<file path="config.mk">
export PLATFORM = asap7
export DESIGN_NAME = dot_product_accumulator_flat
export DESIGN_NICKNAME = d
export VERILOG_FILES = /design/src/rtl/dot_product_accumulator_pkg.sv /design/src/rtl/dot_product_accumulator_if.sv /design/src/rtl/dot_product_accumulator_elem_counter.sv /design/src/rtl/dot_product_accumulator.sv /design/src/flat_wrapper.sv
export SDC_FILE = /design/constraint.sdc
export NUM_CORES = 1
export LEC_CHECK = 0
export ABC_AREA = 1
export BUFFER_PORTS_ARGS = -buffer_cell BUFx2_ASAP7_75t_R
export CORE_MARGIN = 1
export CORE_UTILIZATION = 46
export CORNER = BC
export DETAILED_ROUTE_END_ITERATION = 8
export HOLD_SLACK_MARGIN = 15.0
export MAX_ROUTING_LAYER = M5
export PLACE_DENSITY = 0.68
export SKIP_CTS_REPAIR_TIMING = 1
export SKIP_LAST_GASP = 1
export SLEW_MARGIN = 20
export SYNTH_ARGS = -nofsm -noshare
export SYNTH_HDL_FRONTEND = slang
export SYNTH_SLANG_ARGS = --single-unit
</file>
<file path="constraint.sdc">
# times in ps, capacitances in fF
create_clock -name clk -period 270 [get_ports clk]
set_clock_uncertainty 10 [all_clocks]
set_input_delay 13.5 -clock clk [delete_from_list [all_inputs] [get_ports clk]]
set_output_delay 13.5 -clock clk [all_outputs]
set_load 2 [all_outputs]
</file>
<file path="src/rtl/dot_product_accumulator_pkg.sv">
// Shared definitions for the dot-product accumulator: width helpers and the
// ACCUM/LAST vector-position encoding also used by the multiplier control.
package dot_product_accumulator_pkg;

  typedef enum logic {
    ST_ACCUM = 1'b0,
    ST_LAST  = 1'b1
  } vec_state_e;

  // Result width: an unsigned sum of n products of 2*w bits cannot overflow.
  function automatic int unsigned acc_width(input int unsigned n, input int unsigned w);
    return 2 * w + int'($clog2(n));
  endfunction

  function automatic int unsigned idx_width(input int unsigned n);
    return (n > 1) ? int'($clog2(n)) : 1;
  endfunction

endpackage

</file>
<file path="src/rtl/dot_product_accumulator_if.sv">
// Product-in / sum-out stream bundle between the multiplier, the accumulator
// and the result consumer.
interface dot_product_accumulator_if
  import dot_product_accumulator_pkg::*;
#(
  parameter int unsigned N = 3,
  parameter int unsigned W = 3
);
  localparam int unsigned ACC_W = acc_width(N, W);
  localparam int unsigned IDX_W = idx_width(N);

  logic               prod_valid;
  logic [2*W-1:0]     prod_in;
  logic               prod_ready;
  logic               clear;
  logic               sum_valid;
  logic [ACC_W-1:0]   sum_out;
  logic               sum_ready;
  logic [IDX_W-1:0]   elem_idx;

  modport master (
    output prod_valid, prod_in, clear, sum_ready,
    input  prod_ready, sum_valid, sum_out, elem_idx
  );

  modport slave (
    input  prod_valid, prod_in, clear, sum_ready,
    output prod_ready, sum_valid, sum_out, elem_idx
  );

endinterface

</file>
<file path="src/rtl/dot_product_accumulator_elem_counter.sv">
// Modulo-N element counter tracking the position inside the current vector,
// with the ACCUM/LAST position state kept alongside the index.
module dot_product_accumulator_elem_counter
  import dot_product_accumulator_pkg::*;
#(
  parameter int unsigned N     = 3,
  parameter int unsigned IDX_W = 2
) (
  input  logic             clk,
  input  logic             rst,
  input  logic             inc,
  input  logic             clr,
  output logic [IDX_W-1:0] idx,
  output logic             is_last_c
);

  localparam logic [IDX_W-1:0] LAST_IDX  = IDX_W'(N - 1);
  localparam vec_state_e       RST_STATE = (N == 1) ? ST_LAST : ST_ACCUM;

  vec_state_e       state_q, state_d;
  logic [IDX_W-1:0] idx_q, idx_d;

  always_ff @(posedge clk or posedge rst) begin
    if (rst) begin
      state_q <= RST_STATE;
      idx_q   <= '0;
    end else begin
      state_q <= state_d;
      idx_q   <= idx_d;
    end
  end

  // Wrap to zero after the last element; state follows the next index.
  always_comb begin
    idx_d   = idx_q;
    state_d = state_q;
    if (clr) begin
      idx_d = '0;
    end else if (inc) begin
      idx_d = (state_q == ST_LAST) ? '0 : idx_q + IDX_W'(1);
    end
    state_d = (idx_d == LAST_IDX) ? ST_LAST : ST_ACCUM;
  end

  assign idx       = idx_q;
  assign is_last_c = (state_q == ST_LAST);

endmodule

</file>
<file path="src/rtl/dot_product_accumulator.sv">
// Sums each group of N unsigned products into a dot product and holds it in a
// one-entry result buffer so the next vector can accumulate meanwhile.
module dot_product_accumulator
  import dot_product_accumulator_pkg::*;
#(
  parameter int unsigned N = 3,
  parameter int unsigned W = 3
) (
  input  logic                     clk,
  input  logic                     rst,
  dot_product_accumulator_if.slave bus
);

  localparam int unsigned ACC_W = acc_width(N, W);
  localparam int unsigned IDX_W = idx_width(N);

  logic [ACC_W-1:0] acc_q, acc_d;
  logic [ACC_W-1:0] sum_q, sum_d;
  logic             sum_valid_q, sum_valid_d;
  logic [ACC_W-1:0] prod_ext_c;
  logic [IDX_W-1:0] elem_idx;
  logic             is_last_c;
  logic             prod_ready_c;
  logic             accept_c;
  logic             take_c;

  // Only the last element stalls, and only behind an untaken result.
  assign prod_ready_c = !(is_last_c && sum_valid_q && !bus.sum_ready);
  assign accept_c     = bus.prod_valid && prod_ready_c;
  assign take_c       = sum_valid_q && bus.sum_ready;
  assign prod_ext_c   = ACC_W'(bus.prod_in);

  dot_product_accumulator_elem_counter #(
    .N     (N),
    .IDX_W (IDX_W)
  ) u_elem_counter (
    .clk       (clk),
    .rst       (rst),
    .inc       (accept_c && !bus.clear),
    .clr       (bus.clear),
    .idx       (elem_idx),
    .is_last_c (is_last_c)
  );

  always_ff @(posedge clk or posedge rst) begin
    if (rst) begin
      acc_q       <= '0;
      sum_q       <= '0;
      sum_valid_q <= 1'b0;
    end else begin
      acc_q       <= acc_d;
      sum_q       <= sum_d;
      sum_valid_q <= sum_valid_d;
    end
  end

  // A last-element accept in the same cycle as a take refills the buffer with no bubble.
  always_comb begin
    acc_d       = acc_q;
    sum_d       = sum_q;
    sum_valid_d = sum_valid_q;
    if (take_c) begin
      sum_valid_d = 1'b0;
    end
    if (bus.clear) begin
      acc_d = '0;
    end else if (accept_c) begin
      if (is_last_c) begin
        sum_d       = acc_q + prod_ext_c;
        sum_valid_d = 1'b1;
        acc_d       = '0;
      end else begin
        acc_d = acc_q + prod_ext_c;
      end
    end
  end

  assign bus.prod_ready = prod_ready_c;
  assign bus.sum_valid  = sum_valid_q;
  assign bus.sum_out    = sum_q;
  assign bus.elem_idx   = elem_idx;

endmodule
</file>
<file path="src/flat_wrapper.sv">
// flat-port wrapper written by rule: the top's interface ports become plain ports
module dot_product_accumulator_flat import dot_product_accumulator_pkg::*;
#(
  parameter int unsigned N = 3,
  parameter int unsigned W = 3
)
  (clk, rst, bus_prod_valid, bus_prod_in, bus_clear, bus_sum_ready, bus_prod_ready, bus_sum_valid, bus_sum_out, bus_elem_idx);
  dot_product_accumulator_if #(.N(N), .W(W)) bus_i ();
  input  logic clk;
  input  logic rst;
  input wire logic [$bits(bus_i.prod_valid)-1:0] bus_prod_valid;
  input wire logic [$bits(bus_i.prod_in)-1:0] bus_prod_in;
  input wire logic [$bits(bus_i.clear)-1:0] bus_clear;
  input wire logic [$bits(bus_i.sum_ready)-1:0] bus_sum_ready;
  output wire logic [$bits(bus_i.prod_ready)-1:0] bus_prod_ready;
  output wire logic [$bits(bus_i.sum_valid)-1:0] bus_sum_valid;
  output wire logic [$bits(bus_i.sum_out)-1:0] bus_sum_out;
  output wire logic [$bits(bus_i.elem_idx)-1:0] bus_elem_idx;
  assign bus_i.prod_valid = bus_prod_valid;
  assign bus_i.prod_in = bus_prod_in;
  assign bus_i.clear = bus_clear;
  assign bus_i.sum_ready = bus_sum_ready;
  assign bus_prod_ready = bus_i.prod_ready;
  assign bus_sum_valid = bus_i.sum_valid;
  assign bus_sum_out = bus_i.sum_out;
  assign bus_elem_idx = bus_i.elem_idx;
  dot_product_accumulator #(.N(N), .W(W)) u_core (.clk(clk), .rst(rst), .bus(bus_i));
endmodule
</file>
Word level (Yosys, flattened, before mapping) --
Index checks and enable logic that the tools add are counted.
Cells by class: add/subtract/negate cells 2, multiply operators 0, divide/modulo/power cells 0, $lt $le $gt $ge 0, eq/ne operators 1, shift operators 0, mux-type cells 11, bitwise operators 1, reductions and logical operators 10
Operator list (count):
- $mux W8 | 3
- $add A8 B6 Y8 | 1
- $mux W2 | 3
- $logic_and A1 B1 Y1 | 5
- $mux W1 | 5
- $logic_not A1 Y1 | 3
- $reduce_and A3 Y1 | 1
- $add A2 B1 Y2 const B | 1
- $eq A2 B2 Y1 const B | 1
- $reduce_bool A2 Y1 | 1
- $not A1 Y1 | 1
Word-level totals: flip-flop bits (word level) 20, latch bits 0, memory bits (writable) 0, ROM bits 0, input port bits 11, output and inout bits 12, logic and storage cells 30, memories kept 0

Logic depth before layout (Yosys ltp) --
Gate-level depths: netlist of the first run.
depth in word-level cells 9, gate-level depth with buffers 9, mapped depth without buffers 9

Cells and area by module --
A second synthesis of the first run with hierarchy kept.
Second synthesis, totals: cells, all modules 156, area total of the unflattened synthesis 20.543 µm²
By module, submodules not included:
- dot_product_accumulator | times used 1, cells each 139, area an instance 17.963 µm², sequential area each 6.444 µm²
- dot_product_accumulator_elem_counter | times used 1, cells each 17, area an instance 2.581 µm², sequential area each 1.137 µm²

Least setup slack after synthesis of the first run --
Ideal clock, no wire load.
path type reg-to-reg, start register u_core.acc_q[0], end register u_core.acc_q[4], setup time 15.4 ps, arrival 167.5 ps, data required time 244.6 ps, path slack 77.0 ps, cell stages (with the launch flop) 10, buffers on the path 0, period minus slack after synthesis 193.0 ps, cell sequence DFFASRHQNx1 -> INVx1 -> NAND2x1 -> INVx1 -> FAx1 -> NOR3x1 -> INVx1 -> NAND2x1 -> XOR2x2 -> OAI21x1
Between the ends: word-level cells in the longest chain between the ends 4
Ends and longest elaborated chain:
- from (decl) | line dot_product_accumulator.sv:17 | logic [ACC_W-1:0] acc_q, acc_d;
- from (signal assigned) | line dot_product_accumulator.sv:47 | acc_q <= '0;
- from (signal assigned) | line dot_product_accumulator.sv:51 | acc_q <= acc_d;
- $add A8 B6 Y8 | line dot_product_accumulator.sv:73 | acc_d = acc_q + prod_ext_c;
- $mux W8 | line dot_product_accumulator.sv:68 | if (is_last_c) begin
- $mux W8 | line dot_product_accumulator.sv:67 | end else if (accept_c) begin
- $mux W8 | line dot_product_accumulator.sv:65 | if (bus.clear) begin
No other way between the ends. The select of a mux whose other input is x is not followed. A chain may end at the register's enable or synchronous reset.

Final worst setup path of the first run --
Ends and elaborated chain as after synthesis.

==> results of run 1 <==
==> logic make-up after synthesis <==
logic type	Yosys count	share of synthesized area [%]
simple gates	44	21.59
buf+inv	36	9.605
xor+xnor	14	11.47
fa+ha+maj	1	1.042
compound gates	29	17.35
flops	20	38.72
other cells	1	0.2234
==> worst paths after layout <==
path	from	to	slack, ps	cells past startpoint
hold reg to reg	u_core.bus.sum_out[7]	u_core.bus.sum_out[7]	39	3
setup / recovery	u_core.acc_q[0]	u_core.acc_q[4]	67	9
setup reg to reg	u_core.acc_q[0]	u_core.acc_q[4]	67	9
min in group asynchronous	rst	u_core.bus.sum_valid	19	4
hold / removal	bus_clear	u_core.acc_q[6]	15	5
max in group asynchronous	rst	u_core.acc_q[2]	208	4
==> flip-flops by register name (all words and copies together), names as in the netlist <==
signal,count
u_core.u_elem_counter.idx,2
u_core.bus.sum_out,8
u_core.bus.sum_valid,1
u_core.acc_q,8
u_core.u_elem_counter.is_last_c,1
==> metrics by stage <==
| stage | util (%) | total power, W |
|---|---|---|
| final | 59.71 | 0.0003475 |
| after global routing | 59.71 | 0.0003610 |
| after CTS | 57.72 | 0.0003471 |
| after detailed placement | 57.17 | 0.0003009 |
| after global placement | 57.17 | 0.0002986 |
| after floorplan | - | 0.0002647 |
==> worst max-delay path, stage by stage (launching register included) <==
cell and delay [ps]:
DFFASRHQNx1 47, INVx1 11, NAND2x1 13, INVx1 10
FAx1 25, NOR3x1 23, INVx1 11, NAND2x1 8
XOR2x2 22, OAI21x1 9
==> routing by layer <==
metal  part of all wire [%]  vias to the layer above  GRT usage [%]
M5                      5.0                        0          1.612
M7                        0                        -              -
M4                      6.5                       16          2.246
M3                       55                       54          14.00
M6                        0                        0              -
M2                       33                      710          12.41
M1                        -                      520              -
==> layout make-up <==
cell class | count | area [um^2]
multi-input combinational | 88 | 10.07
sequential | 20 | 7.582
clock buffer | 3 | 0.2187
tie | 20 | 0.8748
timing repair buffer | 33 | 2.406
tap | 46 | 1.341
inverter | 34 | 1.531
fill | 231 | 16.21
==> power by group through the flow <==
stage / clock network [W] / logic [W] / registers, W
2_1_floorplan: 0 / 0.000129 / 0.000136
3_3_place_gp: 0 / 0.000159 / 0.000139
3_5_place_dp: 0 / 0.000161 / 0.000140
4_1_cts: 0.0000482 / 0.000162 / 0.000137
5_1_grt: 0.0000505 / 0.000172 / 0.000138
6_report: 0.0000469 / 0.000164 / 0.000136
==> cells in the final DEF, fill, tap and decap left out <==
master        n
AND2x2        3
AND3x1        1
AO21x1        1
AO21x2        4
AO22x1        3
AOI21x1       5
AOI22x1       1
BUFx2        36
DFFASRHQNx1  20
FAx1          1
INVx1        33
INVx4         1
NAND2x1      15
NAND2x2       2
NOR2x1       17
NOR2x2        2
NOR3x1        2
OA21x2        2
OAI21x1      11
OAI22x1       2
OR2x2         2
TIEHIx1      20
XNOR2x2       5
XOR2x2        9
==> flow_summary.json, run 1 <==
{
  "status": "complete, no violations",
  "syn_inst": 145,
  "synth_top_area_share_pct": 38.72,
  "dp_hpwl_um": 274.2,
  "grt_pass1_vias": 1300,
  "layout.nets": 212,
  "min_period_ps": 202.9,
  "drt_first_pass_iters": 2,
  "wl_per_cell_um": 1.385,
  "cts.sink_count": 20,
  "synth.area.top_cells": "DFFASRHQNx1, NOR2x1, INVx1, XOR2x2, NAND2x1",
  "crit_arrival_ps": 215,
  "area_delta_synth_final_pct": 22.71,
  "asyncSetResetFlopFracSynth_pct": 100.0,
  "io_pins": 23,
  "die_h_um": 8.524,
  "final-setup-viol-count": 0,
  "drive_above_1_share_pct": 33.33,
  "maxSlewViolCount": 0,
  "seq_area_frac_synth_pct": 38.72,
  "die_width_um": 8.524,
  "drc": 0,
  "place_ws_ps": 68.81,
  "synth_most_common_cell": "INVx1",
  "io_buffers": 22,
  "cts_tree": "built",
  "p_seq_share_pct": 39.3,
  "path_class": "register to register",
  "wl_m2_um": 112,
  "critPathCaptureType": "register",
  "clock_path_buffers": 2,
  "grt_max_degree": 21,
  "clk_latency_ps": 33,
  "routed_wirelength_um": 338,
  "vias_per_cell": 5.328,
  "synth.yosys.warnings": 1,
  "swShare_pct": 38.68,
  "post_dp_cell_area_um2": 23.01,
  "grtUsageTotal_pct": 8.166,
  "ir_worst_vdd_mv": 3.895,
  "fin_tns_setup_ps": 0,
  "yosysTopAreaCell": "DFFASRHQNx1",
  "stdcell_count": 244,
  "num_antenna_cells": 0,
  "final_area_um2": 24.03,
  "post_synth_num_cell_types": 25,
  "core.rowCount": 23,
  "clock-root-buffer": "BUFx2",
  "p_switching_w": 0.0001344,
  "grt_pass1_wl_um": 556,
  "dieArea_um2": 72.66,
  "fmax_mhz": 4928,
  "power.internal_w": 0.0002131,
  "max_slew_margin_pct": 61.39,
  "core_um2": 40.24,
  "start_util_pct": 48.66,
  "p_comb_share_pct": 47.2,
  "overflow": 0,
  "maxCapViolCount": 0,
  "crit_path_start_kind": "register",
  "clockPowerShare_pct": 13.5,
  "whs_ps": 15.03,
  "hold_class": "input pin to register",
  "cts_made_buffers": 3,
  "min_period_over_period_pct": 75.16,
  "drtIter0Drc": 12,
  "ys_top_cells_by_count": "INVx1, DFFASRHQNx1, NOR2x1",
  "netlist_area_um2": 19.58,
  "ys_ff_latch": 20,
  "m4WireLength_um": 22,
  "clkTransAtPathRegs_ps": 23,
  "tightest_slew_ps": 123.5,
  "setup_slack_ps": 67.07,
  "hold_violations": 0,
  "rsz0062_at_grt": "no",
  "cp_max_fo": 2,
  "cellLeakagePower_nw": 11.72,
  "syn_avg_cell_area_um2": 0.1350,
  "h-tree-depth": 1,
  "p_per_area_mw_per_mm2": 14460,
  "num_vias": 1300,
  "m3_wirelength_um": 185,
  "dp_cells": 230,
  "worstPathRequired_ps": 282,
  "drtAntennaViolNets": 0,
  "synth-main-ff-cell": "DFFASRHQNx1",
  "place_congestion": 0.5424
}
Note: power is estimated with default switching activity, not from simulation.
==> inputs of run 2 (changes only) <==
PLACE_DENSITY = 0.71   (was 0.68)
clock period = 170 ps   (was 270 ps; I/O delays follow)
==> flow_summary.json, run 2 (synthesis results as in run 1) <==
{
  "num_antenna_cells": 0,
  "cts.sink_count": 20,
  "vias_per_cell": 5.125,
  "m4WireLength_um": 22,
  "crit_end": "u_core.acc_q[4]",
  "h-tree-depth": 1,
  "cts_tree": "built",
  "maxSlewViolCount": 0,
  "start_util_pct": 48.66,
  "place_ws_ps": -20.00,
  "r2r_slack_ps": -21,
  "crit_arrival_ps": 202,
  "min_period_over_period_pct": 112.5,
  "setup_slack_ps": -21.27,
  "wl_per_cell_um": 1.286,
  "grtUsageTotal_pct": 7.995,
  "min_period_ps": 191.3,
  "path_class": "register to register",
  "cp_max_fo": 2,
  "hold_violations": 0,
  "drive_above_1_share_pct": 42.73,
  "status": "complete, but fails checks",
  "grt_pass1_wl_um": 565,
  "clkTransAtPathRegs_ps": 24,
  "core.rowCount": 23,
  "p_per_area_mw_per_mm2": 22110,
  "worstPathRequired_ps": 181,
  "layout.nets": 241,
  "hold_class": "input pin to async pin",
  "worstReg2RegStart": "u_core.acc_q[0]",
  "drtIter0Drc": 10,
  "final-setup-viol-count": 16,
  "dp_hpwl_um": 278.1,
  "wl_m2_um": 123,
  "crit_path_start": "u_core.acc_q[0]",
  "r2r_cells": 9,
  "routed_wirelength_um": 351,
  "critPathCaptureType": "register",
  "crit_path_start_kind": "register",
  "io_pins": 23,
  "rsz0062_at_grt": "yes",
  "final_area_um2": 26.86,
  "reg2reg_to": "u_core.acc_q[4]",
  "clk_latency_ps": 33,
  "fmax_mhz": 5228,
  "max_slew_margin_pct": 60.44,
  "clock-root-buffer": "BUFx2",
  "drc": 0,
  "overflow": 0,
  "num_vias": 1399,
  "layout_common_cells": "BUFx2, INVx1, BUFx3",
  "grt_max_degree": 21,
  "die_width_um": 8.524,
  "area_delta_synth_final_pct": 37.16,
  "die_h_um": 8.524,
  "m3_wirelength_um": 193,
  "clock_path_buffers": 2,
  "tightest_slew_ps": 126.6,
  "cellLeakagePower_nw": 14.90,
  "maxCapViolCount": 0,
  "final_common_cell": "BUFx2",
  "drtAntennaViolNets": 0,
  "cts_made_buffers": 3,
  "place_congestion": 0.5249,
  "post_dp_cell_area_um2": 24.79,
  "dieArea_um2": 72.66,
  "core_um2": 40.24,
  "final_core_utilization_pct": 66.74,
  "ir_worst_vdd_mv": 7.135,
  "drt_first_pass_iters": 2,
  "grt_pass1_vias": 1363,
  "violations": "negative setup slack",
  "io_buffers": 22
}
run 2: report_power, final:
| group | internal [W] | leakage, nW | switching [W] |
|---|---|---|---|
| registers | 0.000189 | 2.20 | 0.0000239 |
| clock network | 0.0000242 | 0.130 | 0.0000502 |
| logic | 0.000158 | 12.6 | 0.000148 |
run 2: worst max-delay path, cell delays in order, from the launching register on:
cell         delay (ps)
DFFASRHQNx1          45
INVx1                11
NAND2x1              11
INVx1                10
FAx1                 24
NOR3x1               18
INVx1                10
NAND2x1               7
XOR2x2               22
OAI21x1               9
run 2: worst min path at each step:
stage                                         endpoint  slack, ps  cells after the start
after floorplan           u_core.u_elem_counter.idx[1]          8                      3
after global placement    u_core.u_elem_counter.idx[1]         23                      4
after detailed placement          u_core.bus.sum_valid         24                      3
after CTS                 u_core.u_elem_counter.idx[1]        -14                      4
after global routing                   u_core.acc_q[1]         19                      5
final                            u_core.bus.sum_out[7]         17                      4
run 2: final cells by class:
cell class                      instances  area, um^2
Sequential cell                        20       7.582
Inverter                               34       1.531
Fill cell                             205       13.38
Timing Repair Buffer                   62       5.118
Multi-Input combinational cell         88       10.19
Tap cell                               46       1.341
Tie cell                               20      0.8748
Clock buffer                            3      0.2187
run 2: metrics by stage:
step	hold WS (ps)	TNS, ps	power [W]	std cells
after CTS	-14.17	-190.1	0.0005794	252
after global routing	19.13	-250.8	0.0006157	273
after global placement	23.11	-103.8	0.0005026	249
final	16.72	-159.8	0.0005938	273
after detailed placement	24.45	-145.3	0.0005070	249
after floorplan	7.753	-72.47	0.0004206	164
run 2: metal layers:
metal / track usage [%] / up-vias / share of wire, %
M5: 0.8679 / 0 / 3.4
M1: - / 578 / -
M2: 12.17 / 751 / 35
M6: - / 0 / 0
M3: 14.23 / 53 / 55
M7: - / - / 0
M4: 2.187 / 17 / 6.3
==> inputs of run 3 (changes only) <==
REMOVE_ABC_BUFFERS = 1   (was default)
==> flow_summary.json, run 3 (synthesis results as in run 1) <==
{
  "use_m2_pct": 13.20,
  "io_pins": 23,
  "crit_chain": "INVx1 > NAND2x1 > INVx1 > FAx1 > NOR3x1 > INVx1 > NAND2x1 > XOR2x2 > OAI21x1",
  "max_slew_margin_pct": 61.37,
  "crit_slowest_cell": "DFFASRHQNx1",
  "maxCapViolCount": 0,
  "hold_violations": 0,
  "h-tree-depth": 1,
  "worstPathRequired_ps": 181,
  "tightest_slew_ps": 123.6,
  "clkTransAtPathRegs_ps": 25,
  "critPathMostFrequentCell": "INVx1",
  "core_um2": 40.24,
  "num_antenna_cells": 0,
  "status": "complete, but fails checks",
  "final_common_cell": "BUFx2",
  "critPathCaptureType": "register",
  "dieArea_um2": 72.66,
  "overflow": 0,
  "slowest_delay_ps": 47,
  "m4WireLength_um": 24,
  "routed_wirelength_um": 358,
  "min_period_over_period_pct": 114.6,
  "grt_max_degree": 21,
  "final-setup-viol-count": 14,
  "r2r_slack_ps": -25,
  "cp_max_fo": 2,
  "fmax_mhz": 5132,
  "drc": 0,
  "layout_common_cells": "BUFx2, INVx1, DFFASRHQNx1, TIEHIx1, BUFx3",
  "grt_pass1_wl_um": 567,
  "cellLeakagePower_nw": 14.76,
  "clk_latency_ps": 34,
  "busiest_layer": "M3",
  "num_vias": 1398,
  "crit_path_start_kind": "register",
  "maxSlewViolCount": 0,
  "area_delta_synth_final_pct": 36.71,
  "wl_m2_um": 128,
  "path_class": "register to register",
  "clock_path_buffers": 2,
  "violations": "negative setup slack",
  "whs_ps": 14.54,
  "wl_per_cell_um": 1.331,
  "total_power_w": 0.0005941,
  "start_util_pct": 48.66,
  "setup_slack_ps": -24.87,
  "drtIter0Drc": 15,
  "die_h_um": 8.524,
  "crit_arrival_ps": 206,
  "place_congestion": 0.5223,
  "clock-root-buffer": "BUFx2",
  "cts_made_buffers": 3,
  "grtUsageTotal_pct": 8.212,
  "grt_pass1_vias": 1348,
  "p_per_area_mw_per_mm2": 22190,
  "grt.m3_usage_pct": 13.96,
  "vias_per_cell": 5.197,
  "layout.nets": 237,
  "rsz0062_at_grt": "yes",
  "final_core_utilization_pct": 66.52,
  "die_width_um": 8.524,
  "m3_wirelength_um": 196,
  "drtAntennaViolNets": 0,
  "min_period_ps": 194.9,
  "gr-usage-m4_pct": 1.714,
  "drt_first_pass_iters": 2,
  "cts.sink_count": 20,
  "drive_above_1_share_pct": 43.50,
  "hold_class": "input pin to async pin",
  "cp_num_buf_inv": 3,
  "io_buffers": 22,
  "critical-path-top-delay-family": "flip-flops",
  "cts_tree": "built",
  "core.rowCount": 23,
  "dp_hpwl_um": 276.5,
  "ir_worst_vdd_mv": 6.321
}
[run 3: changes by cell type in the layout (fill, tap and decap cells not counted), sizes merged]
cell,delta
BUF,-4
[run 3: worst paths after layout]
path | start | endpoint | cells past startpoint
max reg2reg | u_core.acc_q[0] | u_core.acc_q[4] | 9
min | rst | u_core.bus.sum_out[2] | 4
max | u_core.acc_q[0] | u_core.acc_q[4] | 9
max in group asynchronous | rst | u_core.u_elem_counter.is_last_c | 4
min reg2reg | u_core.bus.sum_out[7] | u_core.bus.sum_out[7] | 3
min in group clk | bus_prod_in[1] | u_core.acc_q[1] | 5
[run 3: per-layer routing]
metal	part of all wire [%]	vias up
M1	-	570
M3	55	54
M7	0	-
M5	2.8	0
M2	36	762
M4	6.7	12
M6	0	0
[run 3: stage by stage]
stage | instances | cell area, um^2 | setup TNS (ps) | setup slack, ps
after floorplan | 162 | 20.06 | -136.1 | -22.97
after global placement | 248 | 24.64 | -121.1 | -19.96
after detailed placement | 248 | 24.64 | -162.0 | -25.32
after CTS | 251 | 24.86 | -213.3 | -29.52
after global routing | 269 | 26.77 | -281.8 | -32.10
final | 269 | 26.77 | -184.5 | -24.87
[run 3: layout make-up]
cell class / count / area (um^2)
Clock buffer: 3 / 0.2187
Fill cell: 208 / 13.47
Inverter: 34 / 1.545
Multi-Input combinational cell: 88 / 10.42
Sequential cell: 20 / 7.582
Tap cell: 46 / 1.341
Tie cell: 20 / 0.8748
Timing Repair Buffer: 58 / 4.782
[run 3: worst reg2reg max path, stage by stage, from the launching register on]
cell and delay, ps:
DFFASRHQNx1 47, INVx1 11, NAND2x1 12, INVx1 10, FAx1 25, NOR3x1 18, INVx1 11, NAND2x1 7
XOR2x2 22, OAI21x1 9
[run 3: where the power goes]
part           leakage, nW  internal [W]  switching, W  total (W)
combinational         12.4      0.000155      0.000146   0.000301
clock                0.130     0.0000242     0.0000525  0.0000767
sequential            2.20      0.000189     0.0000269   0.000216
total                 14.8      0.000368      0.000226   0.000594
